**src/rtl/bcd_disp_pkg.sv**
```systemverilog
// Shared 7-segment display definitions: glyph patterns and BCD decode.
package bcd_disp_pkg;

  // Active-high glyphs, bit order {g,f,e,d,c,b,a}
  localparam logic [6:0] SEG_0    = 7'h3F;
  localparam logic [6:0] SEG_1    = 7'h06;
  localparam logic [6:0] SEG_2    = 7'h5B;
  localparam logic [6:0] SEG_3    = 7'h4F;
  localparam logic [6:0] SEG_4    = 7'h66;
  localparam logic [6:0] SEG_5    = 7'h6D;
  localparam logic [6:0] SEG_6    = 7'h7D;
  localparam logic [6:0] SEG_7    = 7'h07;
  localparam logic [6:0] SEG_8    = 7'h7F;
  localparam logic [6:0] SEG_9    = 7'h6F;
  localparam logic [6:0] SEG_DASH = 7'h40;

  // Codes 10-15 are not BCD and render as a dash
  function automatic logic [6:0] bcd_to_seg(input logic [3:0] bcd);
    logic [6:0] pat;
    case (bcd)
      4'd0:    pat = SEG_0;
      4'd1:    pat = SEG_1;
      4'd2:    pat = SEG_2;
      4'd3:    pat = SEG_3;
      4'd4:    pat = SEG_4;
      4'd5:    pat = SEG_5;
      4'd6:    pat = SEG_6;
      4'd7:    pat = SEG_7;
      4'd8:    pat = SEG_8;
      4'd9:    pat = SEG_9;
      default: pat = SEG_DASH;
    endcase
    return pat;
  endfunction

endpackage

```
**src/rtl/seg7_decoder.sv**
```systemverilog
// Combinational BCD digit to active-high 7-segment pattern.
module seg7_decoder
  import bcd_disp_pkg::*;
(
  input  logic [3:0] bcd,
  output logic [6:0] seg
);

  assign seg = bcd_to_seg(bcd);

endmodule

```
**src/rtl/bcd_7seg_scan.sv**
```systemverilog
// Multiplexed common-anode 7-segment driver for an N-digit packed BCD bus.
// The bus is snapshotted once per frame; each digit slot starts with anode
// dead time, and leading zeros can be blanked.
module bcd_7seg_scan
  import bcd_disp_pkg::*;
#(
  parameter int unsigned N         = 4,
  parameter int unsigned DIV       = 50000,
  parameter int unsigned BLANK_CYC = 16,
  parameter bit          LZB       = 1'b1,
  localparam int unsigned IW       = (N > 1) ? $clog2(N) : 1
) (
  input  logic           clk,
  input  logic           rst,
  input  logic [4*N-1:0] bcd_in,
  input  logic [N-1:0]   dp_in,
  output logic [7:0]     seg,
  output logic [N-1:0]   an,
  output logic [IW-1:0]  digit_idx,
  output logic           frame_tick
);

  localparam int unsigned   CW       = $clog2(DIV);
  localparam logic [CW-1:0] CNT_LAST = CW'(DIV - 1);
  localparam logic [IW-1:0] IDX_LAST = IW'(N - 1);

  logic [CW-1:0]  cnt;
  logic [4*N-1:0] snap;
  logic [N-1:0]   snap_dp;
  logic [3:0]     snap_digit [N];
  logic           slot_end;
  logic           frame_end;
  logic           in_blank;
  logic [3:0]     cur_bcd;
  logic [6:0]     cur_seg;
  logic [N-1:0]   lzb_mask;
  logic           zero_above;
  logic [N-1:0]   an_show;

  assign slot_end  = (cnt == CNT_LAST);
  assign frame_end = slot_end && (digit_idx == IDX_LAST);
  assign in_blank  = 32'(cnt) < BLANK_CYC;
  assign an_show   = ~(N'(1) << digit_idx);

  // Slot counter and digit index advance
  always_ff @(posedge clk) begin
    if (rst) begin
      cnt       <= '0;
      digit_idx <= '0;
    end else if (slot_end) begin
      cnt       <= '0;
      digit_idx <= (digit_idx == IDX_LAST) ? '0 : digit_idx + IW'(1);
    end else begin
      cnt <= cnt + CW'(1);
    end
  end

  // Frame snapshot so a digit never changes mid-scan
  always_ff @(posedge clk) begin
    if (rst) begin
      snap       <= '0;
      snap_dp    <= '0;
      frame_tick <= 1'b0;
    end else begin
      frame_tick <= frame_end;
      if (frame_end) begin
        snap    <= bcd_in;
        snap_dp <= dp_in;
      end
    end
  end

  // Unpack snapshot into per-digit nibbles
  always_comb begin
    for (int i = 0; i < N; i++) begin
      snap_digit[i] = snap[4*i +: 4];
    end
  end

  assign cur_bcd = snap_digit[digit_idx];

  // Digit i>0 is blanked when it and every more significant digit are zero
  always_comb begin
    zero_above = 1'b1;
    lzb_mask   = '0;
    for (int i = N - 1; i >= 1; i--) begin
      zero_above  = zero_above & (snap_digit[i] == 4'd0);
      lzb_mask[i] = LZB & zero_above;
    end
  end

  seg7_decoder u_dec (
    .bcd (cur_bcd),
    .seg (cur_seg)
  );

  // Registered anode/segment drive; blanked digits keep anode on for even duty
  always_ff @(posedge clk) begin
    if (rst || in_blank) begin
      an  <= '1;
      seg <= 8'hFF;
    end else begin
      an  <= an_show;
      seg <= ~{snap_dp[digit_idx], (lzb_mask[digit_idx] ? 7'h00 : cur_seg)};
    end
  end

endmodule

```
**config.mk**
```make
export PLATFORM = asap7
export DESIGN_NAME = bcd_7seg_scan
export DESIGN_NICKNAME = d
export VERILOG_FILES = /design/src/rtl/bcd_disp_pkg.sv /design/src/rtl/seg7_decoder.sv /design/src/rtl/bcd_7seg_scan.sv
export SDC_FILE = /design/constraint.sdc
export NUM_CORES = 1
export LEC_CHECK = 0
export BUFFER_PORTS_ARGS = -buffer_cell BUFx3_ASAP7_75t_R
export CORE_MARGIN = 1
export CORE_UTILIZATION = 35
export CORNER = BC
export CTS_CLUSTER_DIAMETER = 25
export DETAILED_ROUTE_END_ITERATION = 12
export SLEW_MARGIN = 15
export SYNTH_ARGS = -nofsm -noshare
export SYNTH_HDL_FRONTEND = slang
export SYNTH_SLANG_ARGS = --single-unit
```
**constraint.sdc**
```tcl
# times in ps, capacitances in fF
create_clock -name clk -period 346 [get_ports clk]
set_input_delay 69.2 -clock clk [delete_from_list [all_inputs] [get_ports clk]]
set_output_delay 69.2 -clock clk [all_outputs]
set_load 0.5 [all_outputs]
```
# Word level (Yosys, flattened, before mapping)
# Memories as Yosys holds them, arrays and structs flattened.
# Cells that the tools add are included.
# word_totals
mem_count,1
wordCells,36
romBits,112
inputBits,22
register_bits,51
# mem_list
memory,words,word_bits,rd,rd_ports_with_merged_regs,write_ports,line_no,rtl
(name not given),16,7,1,0,0,bcd_disp_pkg.sv:20,case (bcd)
# classes
bitwise,5
n_eq_ne,2
n_addsub,2
magnitude_cmp,3
n_shift,1
mux,9
n_reduce_logical,6
# ops
op,n
"adder 16 x 1 -> 16 bit, second input constant",1
"== test 16 bit, second input constant",1
"less-than comparator 16 x 5 -> 1 bit, second input constant",1
logical NOT 4 bit,3
binary-select mux 4 bit (select 2 bit),1
2-to-1 mux 4 bit,2
NOT 8 bit,1
2-to-1 mux 7 bit,1
binary-select mux 1 bit (select 2 bit),2
NOT 4 bit,1
"left shift 1 x 2 -> 4 bit, first input constant",1
"greater-or-equal comparator 3 bit, second input constant",1
"less-than comparator 2 x 3 -> 1 bit, second input constant",1
NOT 2 -> 3 bit,1
"adder 2 x 1 -> 2 bit, second input constant",1
AND 1 bit,2
"== test 2 bit, second input constant",1
2-to-1 mux 1 bit,2
2-to-1 mux 2 bit,1
OR reduction 2 bit,1
logical AND 1 bit,1
logical OR 1 bit,1

# Longest topological paths before layout
# Gate-level depths: netlist of the first run.
# logic_depth
ltp_word,7
depth_mapped,8
ltp_nobuf,5

# Cells and area by module
# A second synthesis of the first run with hierarchy kept.
# unflattened
hier_cells,256
area_unflattened_um2,34.919
# modules_own_cells
mod,seq_area_each_um2,area_per_inst_um2,n_inst,cells_each
bcd_7seg_scan,14.872,32.645,1,232
seg7_decoder,0.000,2.274,1,24

# Worst setup path before layout of the first run
# OpenSTA, ideal clock, no wires.
# synth_path
kind,register to register
start,reg cnt[0]
end,reg snap[15]
stages_incl_launch_ff,8
path_buffers,2
required_time_ps,330.8
arrival_time_ps,204.5
setup_slack_ps,126.3
synth_period_minus_slack_ps,219.7
cell_sequence,DFFHQNx1 OR4x1 BUFx6f OR3x1 OR4x2 BUFx6f NAND2x1 OA211x2
# synth_between
elab_chain_cells,2
# synth_lines
item,line_no,rtl
start: declaration,bcd_7seg_scan.sv:27,logic [CW-1:0] cnt;
start signal: assignment,bcd_7seg_scan.sv:54,cnt <= cnt + CW'(1);
== test 16 bit,bcd_7seg_scan.sv:40,assign slot_end = (cnt == CNT_LAST);
logical AND 1 bit,bcd_7seg_scan.sv:41,assign frame_end = slot_end && (digit_idx == IDX_LAST);
end signal: assignment,bcd_7seg_scan.sv:67,snap <= bcd_in;
end: declaration,bcd_7seg_scan.sv:28,logic [4*N-1:0] snap;
# No other way between the ends.
# A chain may end at the register's enable or synchronous reset.

# Worst setup path in the final report of the first run
# layout_path
start,reg cnt[0]
end,reg snap[4]
# Same word-level chain as after synthesis.

==> summary.txt, run 1 <==
Outcome
  • Outcome: complete, no violations

Pwr
  • Pwr/cell area: just under 9000 mW/mm2
  • Maximum vdd ir drop: 2076 uV
  • Static Leak: 0.02588 uW
  • Power, Total: 330.4 uW

Yosys
  • Syn_area_per_cell: 0.1331 um2
  • Synth area leader: DFFHQNx1
  • Compound-Gate Fraction of Synth Area: 0.1911
  • Sequential-to-total area share from yosys stat: 0.4400
  • Most frequent cell after synthesis: DFFHQNx1
  • YS warnings: 1
  • Mapped Nets: 276
  • Post-synthesis simple-gate area fraction: 0.2688
  • Top cells by area, synth: DFFHQNx1 (44%), OA211x2 (10%), NAND2x1 (9.6%)
  • Top cells by count, synth: DFFHQNx1 (51), NAND2x1 (37), OA211x2 (29), INVx1 (24), OR3x1 (14)
  • Post-Synthesis Cells: 254
  • Post-synthesis xor/xnor area fraction: 0.02373
  • Dominant synthesized flop cell: DFFHQNx1
  • Yosys top cell area share: 0.4400
  • Synth cell types: 27
  • Flops & latches, synth: 51
  • Asr flop ratio synth: 0
  • Post-synthesis adder-cell area fraction: 0
  • Synthesized area: 33.80 um2
  • Largest family of logic cells by synthesized area: simple AND/OR/NAND/NOR gates

Clock tree
  • Root Driver: BUFx2
  • Clock Path Buffers: 2
  • Maximum level of the CTS H-tree: 2
  • CTS Hold Bufs: 0
  • CTS tree: built
  • Clock transition at path regs: 33 ps
  • Post-cts resize count: 0
  • Post-CTS Setup Bufs: 0
  • CTS sink cnt: 51
  • Num CTS Buffers: 5
  • Worst skew pair latency: 42 ps

Routing
  • Routed WL: between 500 and 600 um
  • Routed Antenna Nets: 0
  • Initial DRC Count: 89
  • Drt wl/cell: approximately 1.5 um
  • DRC viols: 0
  • Vias per inst: 6.028
  • DR pass1 iterations: 3
  • DR vias: between 2000 and 2500

Floorplan
  • Die ar.: 139.9 um2
  • Core area: between 90 and 100 um2
  • Die height: 11.83 um
  • Chip width: between 10 and 15 um
  • Initial Utilization: 0.3557
  • Row cnt: 36
  • # IOs: 37

Critical path
  • Worst EP required: 379 ps
  • Critical Path End Type: register
  • Worst Path Class, Setup: register to register
  • CP startpoint kind: register
  • Worst Path Max Fanout: 41
  • Crit path DAT: 308 ps

STA
  • Slew Limit Fails: 0
  • Final setup fails: 0
  • RSZ-0062 raised after global routing: false
  • Clock Skew: 4.952 ps
  • Worst Hold Slack: 33.63 ps
  • Setup TNS: 0 ps
  • Slew @ Worst Pin: 132.6 ps
  • Final Cycle Share: 0.7961
  • Post-route setup slack: ~71 ps
  • Fin. Hold Viols: 0
  • Minimum clock period: 275.4 ps
  • Max Fclk: 3631 MHz
  • Slew headroom: 0.5855

Global route
  • Wire length of the first global-routing pass: between 900 and 1000 um
  • All-Layer GR Usage: 0.04988
  • Vias in the first global route: 2094
  • Largest net degree at the start of global routing: 42
  • Grt total ovfl: 0

Layout
  • Area growth syn-to-layout: 13.16%
  • Diode count: 0
  • Net count reported at finish: 305
  • Util after Layout: 0.4025
  • Share of layout cells above drive strength 1: 0.3604

Placement
  • GP Congestion: 0.5294
  • DP Worst Slack: 78.80 ps
  • Port Buf Inserts: 36
  • Hpwl dp: 405 um

Min path
  • Tightest Hold Check Type: input pin to register

Run
  • Max Cap Viol: 0
registers in the layout (all words and copies together) (netlist names):
signal      count
cnt            16
snap           16
seg             8
an              4
snap_dp         4
digit_idx       2
frame_tick      1
routing by layer:
layer | up-vias | GRT usage | routed length, um
M1 | 925 | - | -
M2 | 1117 | 0.1056 | 225
M3 | 72 | 0.1020 | 258
M4 | 26 | 0.02065 | 39
M5 | 0 | 0.01506 | 21
M6 | 0 | 0 | 0
M7 | - | 0 | 0
logic make-up after synthesis:
kind of cell,after synthesis
XOR/XNOR,5
flip-flops,51
buffers and inverters,41
AND/OR/NAND/NOR,100
AO/OA/AOI/OAI,57
placed cells by master (no fill, tap or decap), drive strengths merged, types with 4 or more instances in the layout:
cell and count:
OR2 9, NAND2 37, OAI21 7, INV 27, BUF 43, AND3 12, DFFHQN 51, XOR2 4
OA211 29, OR4 7, AO21 13, OR3 14, NOR2 7, AND2 7
stage by stage:
stage | area (um2) | std cells
after floorplan | 33.80 | 254
after CTS | 38.24 | 355
after global placement | 37.73 | 348
after global routing | 38.24 | 355
after detailed placement | 37.73 | 348
final | 38.24 | 355
report_power, final:
group | internal, uW | leakage [uW] | switching, uW | total, uW
Clock | 25.1 | 0.000310 | 69.1 | 94.3
Sequential | 222 | 0.00791 | 1.48 | 223
Combinational | 8.15 | 0.0177 | 4.54 | 12.7
Total | 255 | 0.0259 | 75.2 | 330
final cells by class:
cell class | count | area [um2]
inverters | 26 | 1.181
clock buffers | 6 | 0.4374
multi-input cells | 162 | 16.34
fillers | 476 | 56.76
well taps | 72 | 2.100
clock inverters | 1 | 0.07290
repair buffers | 37 | 3.237
flip-flops and latches | 51 | 14.87
worst paths after layout:
kind / slack (ps) / startpoint / depth (start not counted) / end
min: 34 / rst / 2 / frame_tick
min reg2reg: 47 / cnt[3] / 2 / cnt[3]
max: 71 / cnt[0] / 5 / snap[4]
max reg2reg: 71 / cnt[0] / 5 / snap[4]
worst max-delay path, stage by stage (launching register included):
cell      delay [ps]
DFFHQNx1          53
OR4x1             46
OR3x1             32
OR4x2             79
NAND2x1           21
OA211x2           22
No activity file was read; power rests on OpenSTA's default activity.
==> run 2, diff against run 1 <==
==> constraint.sdc (replaced) <==
# times in ps, capacitances in fF
create_clock -name clk -period 280 [get_ports clk]
set_input_delay 56 -clock clk [delete_from_list [all_inputs] [get_ports clk]]
set_output_delay 56 -clock clk [all_outputs]
set_load 0.5 [all_outputs]
==> run 2 against run 1 <==
Clock power rose by 39%. Fmax increased by 20%. Die area did not move. Worst hold slack got worse by 12 ps. Core utilization is 0.57 points higher. Sequential power grew 24%. Critical path type unchanged. Largest power group unchanged. Highest routed layer unchanged.
==> summary.txt, run 2 (synthesis results as in run 1) <==
Critical path
  • Worst reg2reg endpoint: snap[4]
  • CP startpoint kind: register
  • Worst Path Max Fanout: 26
  • R2R Setup Slk: 51 ps
  • Worst EP required: 314 ps
  • Crit path DAT: 263 ps
  • Worst Path Class, Setup: register to register
  • Critical Path End Type: register
  • RR Startpoint: cnt[0]
  • Worst-case reg-to-reg path depth: 6

Global route
  • Grt total ovfl: 0
  • Wire length of the first global-routing pass: 925 um
  • All-Layer GR Usage: 0.05031
  • M3 usage: 0.1047
  • GR M4 Demand/Resource: 0.01861
  • GR peak layer: M2
  • Vias in the first global route: 2207
  • M2 Use GR: 0.1075
  • Largest net degree at the start of global routing: 27

Min path
  • Worst Hold End: frame_tick
  • Hold_sp: rst
  • Tightest Hold Check Type: input pin to register
  • Hold path depth: 2

Layout
  • Diode count: 0
  • Share of layout cells above drive strength 1: 0.3693
  • Area of the multi-input gates: between 15 and 20 um2
  • Commonest non-fill, non-tap cell in the layout: DFFHQNx1
  • Filler cells: just under 500
  • Sequential cell area: 14.87 um2
  • Commonest cells after routing, fill and taps aside: DFFHQNx1 (51), BUFx3 (38), NAND2x1 (37), OA211x2 (29), INVx1 (24)
  • Net count reported at finish: 308
  • Area growth syn-to-layout: 14.76%
  • Biggest regs: cnt (16), snap (16), seg (8)

Run
  • Max Cap Viol: 0

Clock tree
  • Clock Path Buffers: 2
  • Post-cts resize count: 0
  • CTS tree: built
  • CTS sink cnt: 51
  • Root Driver: BUFx2
  • Clock transition at path regs: 32 ps
  • Post-CTS Setup Bufs: 0
  • CTS Hold Bufs: 0
  • Num CTS Buffers: 5
  • Worst skew pair latency: 42 ps
  • Maximum level of the CTS H-tree: 2

Routing
  • DR vias: between 2000 and 2500
  • Vias per inst: 6.086
  • DR pass1 iterations: 2
  • Routed WL: 555 um
  • Initial DRC Count: 51
  • DRC viols: 0
  • Routed Antenna Nets: 0
  • Drt wl/cell: ~1.5 um

STA
  • RSZ-0062 raised after global routing: false
  • Fin. Hold Viols: 0
  • Slew @ Worst Pin: slightly below 100 ps
  • Clock Skew: 3.621 ps
  • Final Cycle Share: 0.8178
  • Slew headroom: 0.6924
  • Setup TNS: 0 ps
  • Max Fclk: between 4000 and 5000 MHz
  • Final setup fails: 0
  • Post-route setup slack: 51.03 ps
  • Minimum clock period: 229.0 ps
  • Worst Hold Slack: 21.42 ps
  • Slew Limit Fails: 0

Floorplan
  • Row cnt: 36
  • Initial Utilization: 0.3557
  • Die height: 11.83 um
  • Core area: 95.00 um2
  • Die ar.: 139.9 um2
  • # IOs: 37
  • Chip width: approximately 12 um

Pwr
  • Maximum vdd ir drop: 2586 uV
  • Static Leak: 0.02679 uW
  • Power, Total: 423.0 uW
  • Pwr/cell area: around 11000 mW/mm2

Outcome
  • Outcome: complete, no violations

Placement
  • Hpwl dp: 424.5 um
  • GP Congestion: 0.5284
  • Port Buf Inserts: 36
  • DP Worst Slack: ~54 ps
-- run 2: cell types whose count changed in the layout (fill, tap and decap cells not counted), sizes merged --
| cell | before | now |
|---|---|---|
| BUF | 43 | 48 |
| INV | 27 | 26 |
-- run 2: cell type report --
| class | count | share of cell area |
|---|---|---|
| Sequential cell | 51 | 0.3835 |
| Clock buffer | 8 | 0.01729 |
| Tap cell | 72 | 0.05414 |
| Timing Repair Buffer | 40 | 0.09323 |
| Inverter | 26 | 0.03045 |
| Multi-Input combinational cell | 162 | 0.4214 |
-- run 2: per-layer routing --
| layer | vias up | wire length (um) |
|---|---|---|
| M1 | 932 | - |
| M2 | 1151 | 234 |
| M3 | 78 | 265 |
| M4 | 24 | 34 |
| M5 | 0 | 21 |
| M6 | 0 | 0 |
| M7 | - | 0 |
-- run 2: worst max path at each step --
stage	from	endpoint	slack [ps]	depth (start not counted)
after floorplan	cnt[0]	snap[15]	60	7
after global placement	cnt[0]	snap_dp[0]	55	6
after detailed placement	cnt[0]	snap[0]	54	6
after CTS	cnt[0]	snap[0]	52	6
after global routing	cnt[0]	snap[4]	43	6
final	cnt[0]	snap[4]	51	6
-- run 2: metrics by stage --
step,util,cell area (um2),instances
global route,0.4082,38.78,359
finish,0.4082,38.78,359
detailed placement,0.4012,38.11,351
CTS,0.4082,38.78,359
global placement,0.4012,38.11,351
floorplan,-,33.80,254
-- run 2: critical path: stages (launching register included) --
cell and delay [ps]:
DFFHQNx1 53, OR4x1 33, OR3x1 27, OR4x2 45, BUFx6f 27, NAND2x1 11, OA211x2 20
-- run 2: where the power goes --
group,internal (uW),total (uW),switching (uW)
Combinational,10.1,15.7,5.64
Sequential,274,276,1.85
Clock,46.0,131,85.0
Total,330,423,92.5
==> run 3, diff against run 2 <==
==> constraint.sdc (replaced) <==
# times in ps, capacitances in fF
create_clock -name clk -period 225 [get_ports clk]
set_input_delay 45 -clock clk [delete_from_list [all_inputs] [get_ports clk]]
set_output_delay 45 -clock clk [all_outputs]
set_load 0.5 [all_outputs]
==> run 3 against run 2 <==
Critical endpoint is now snap[2]. Clock-buffer cell count is the same. Sequential cell count did not move. Final cell count rose by 2.5%. Critical path type unchanged. Fmax rose by 5.5%.
==> summary.txt, run 3 (synthesis results as in run 1) <==
Floorplan
  • Die ar.: 139.9 um2
  • Initial Utilization: 0.3557
  • Die height: 11.83 um
  • Row cnt: 36
  • # IOs: 37
  • Core area: 95.00 um2
  • Chip width: 11.83 um

Routing
  • Routed WL: 569 um
  • DR pass1 iterations: 2
  • DRC viols: 0
  • Vias per inst: 6.095
  • DR vias: 2243
  • Routed Antenna Nets: 0
  • Initial DRC Count: 74
  • Drt wl/cell: between 1.5 and 2 um

STA
  • RSZ-0062 raised after global routing: false
  • Max Fclk: between 4000 and 5000 MHz
  • Slew Limit Fails: 0
  • Final Cycle Share: 0.9650
  • Clock Skew: 6.037 ps
  • Slew headroom: 0.6857
  • Final setup fails: 0
  • Slew @ Worst Pin: about 100 ps
  • Minimum clock period: 217.1 ps
  • Setup TNS: 0 ps
  • Fin. Hold Viols: 0

Critical path
  • CP bufs+invs: 1
  • Critical path's top delay family: simple AND/OR/NAND/NOR gates
  • Crit path launch: cnt[2]
  • Worst Path Max Fanout: 32
  • Worst Path Class, Setup: register to register
  • Critical path's slowest cell: DFFHQNx1
  • Critical Path End Type: register
  • Crit path DAT: ~250 ps
  • Worst path cell trace: OR4x1, OR3x1, OR4x2, BUFx6f, NAND2x1, OA211x2
  • CP startpoint kind: register
  • Largest stage delay on the critical path: 49 ps
  • Worst EP required: 260 ps
  • RR Startpoint: cnt[2]

Layout
  • Commonest non-fill, non-tap cell in the layout: DFFHQNx1
  • Commonest cells after routing, fill and taps aside: DFFHQNx1 (51), BUFx3 (48), NAND2x1 (37), OA211x2 (29), INVx1 (24)
  • Share of layout cells above drive strength 1: 0.3885
  • Filler cells: 489
  • Util after Layout: 0.4205
  • Diode count: 0
  • Biggest regs: cnt (16), snap (16), seg (8)
  • Area growth syn-to-layout: 18.21%
  • Net count reported at finish: approximately 320

Pwr
  • Maximum vdd ir drop: 3868 uV
  • Static Leak: between 0.02 and 0.03 uW
  • Pwr/cell area: 15150 mW/mm2

Global route
  • M3 usage: 0.1078
  • Vias in the first global route: 2181
  • Wire length of the first global-routing pass: approximately 950 um
  • GR M4 Demand/Resource: 0.02094
  • M2 Use GR: 0.1088
  • All-Layer GR Usage: 0.05169
  • Grt total ovfl: 0
  • Largest net degree at the start of global routing: 33
  • GR peak layer: M2

Clock tree
  • CTS tree: built
  • Post-CTS Setup Bufs: 0
  • Post-cts resize count: 0
  • CTS Hold Bufs: 0
  • Num CTS Buffers: 5
  • Maximum level of the CTS H-tree: 2
  • Root Driver: BUFx2
  • Clock transition at path regs: about 37 ps
  • CTS sink cnt: 51
  • Clock Path Buffers: 2
  • Worst skew pair latency: 44 ps

Min path
  • Hold_sp: rst
  • Tightest Hold Check Type: input pin to register

Outcome
  • Outcome: complete, no violations

Placement
  • Port Buf Inserts: 36
  • GP Congestion: 0.5225
  • Hpwl dp: 426.8 um

Run
  • Max Cap Viol: 0
-- run 3: changes by cell type in the layout (fill, tap and decap cells not counted), sizes merged --
cell  delta
BUF      +9
-- run 3: area by class of cell --
class | count | area (um2) | share of cell area
clock buffer | 8 | 1.108 | 0.02774
inverter | 26 | 1.181 | 0.02956
multi-input combinational | 162 | 16.34 | 0.4091
sequential | 51 | 14.87 | 0.3723
tap | 72 | 2.100 | 0.05255
timing repair buffer | 49 | 4.345 | 0.1088
-- run 3: layer usage --
| layer | vias up | part of all wire | wire length, um |
|---|---|---|---|
| M6 | 0 | 0 | 0 |
| M4 | 25 | 0.074 | 42 |
| M1 | 950 | - | - |
| M7 | - | 0 | 0 |
| M3 | 80 | 0.50 | 284 |
| M2 | 1188 | 0.40 | 225 |
| M5 | 0 | 0.030 | 17 |
-- run 3: final timing paths --
check / end / slack [ps] / depth (start not counted)
worst max-delay path: snap[2] / 8 / 6
worst min-delay path: frame_tick / 7 / 2
worst max register to register: snap[2] / 8 / 6
worst min register to register: cnt[3] / 48 / 2
-- run 3: worst register-to-register path, stage delays in order, from the launching register on --
cell and delay, ps:
DFFHQNx1 49, OR4x1 32, OR3x1 27, OR4x2 35, BUFx6f 24, NAND2x1 19
OA211x2 21
-- run 3: stage by stage --
step / instance area (um2) / hold slack (ps) / total power (uW) / std cells / setup slack (ps)
final: 39.95 / 6.685 / 605.4 / 368 / 7.873
after global routing: 39.95 / 6.487 / 617.4 / 368 / 3.618
after CTS: 39.95 / 8.015 / 606.7 / 368 / 11.64
after detailed placement: 38.84 / 45.58 / 379.0 / 360 / 14.42
after global placement: 38.84 / 45.68 / 378.9 / 360 / 15.58
after floorplan: 33.80 / 41.40 / 365.2 / 254 / 5.328
-- run 3: where the power goes --
part / total [uW] / switching [uW] / leakage (uW) / internal (uW)
sequential: 343 / 1.10 / 0.00791 / 342
combinational: 22.6 / 8.58 / 0.0195 / 14.0
clock: 240 / 114 / 0.000946 / 126
total: 605 / 124 / 0.0283 / 481
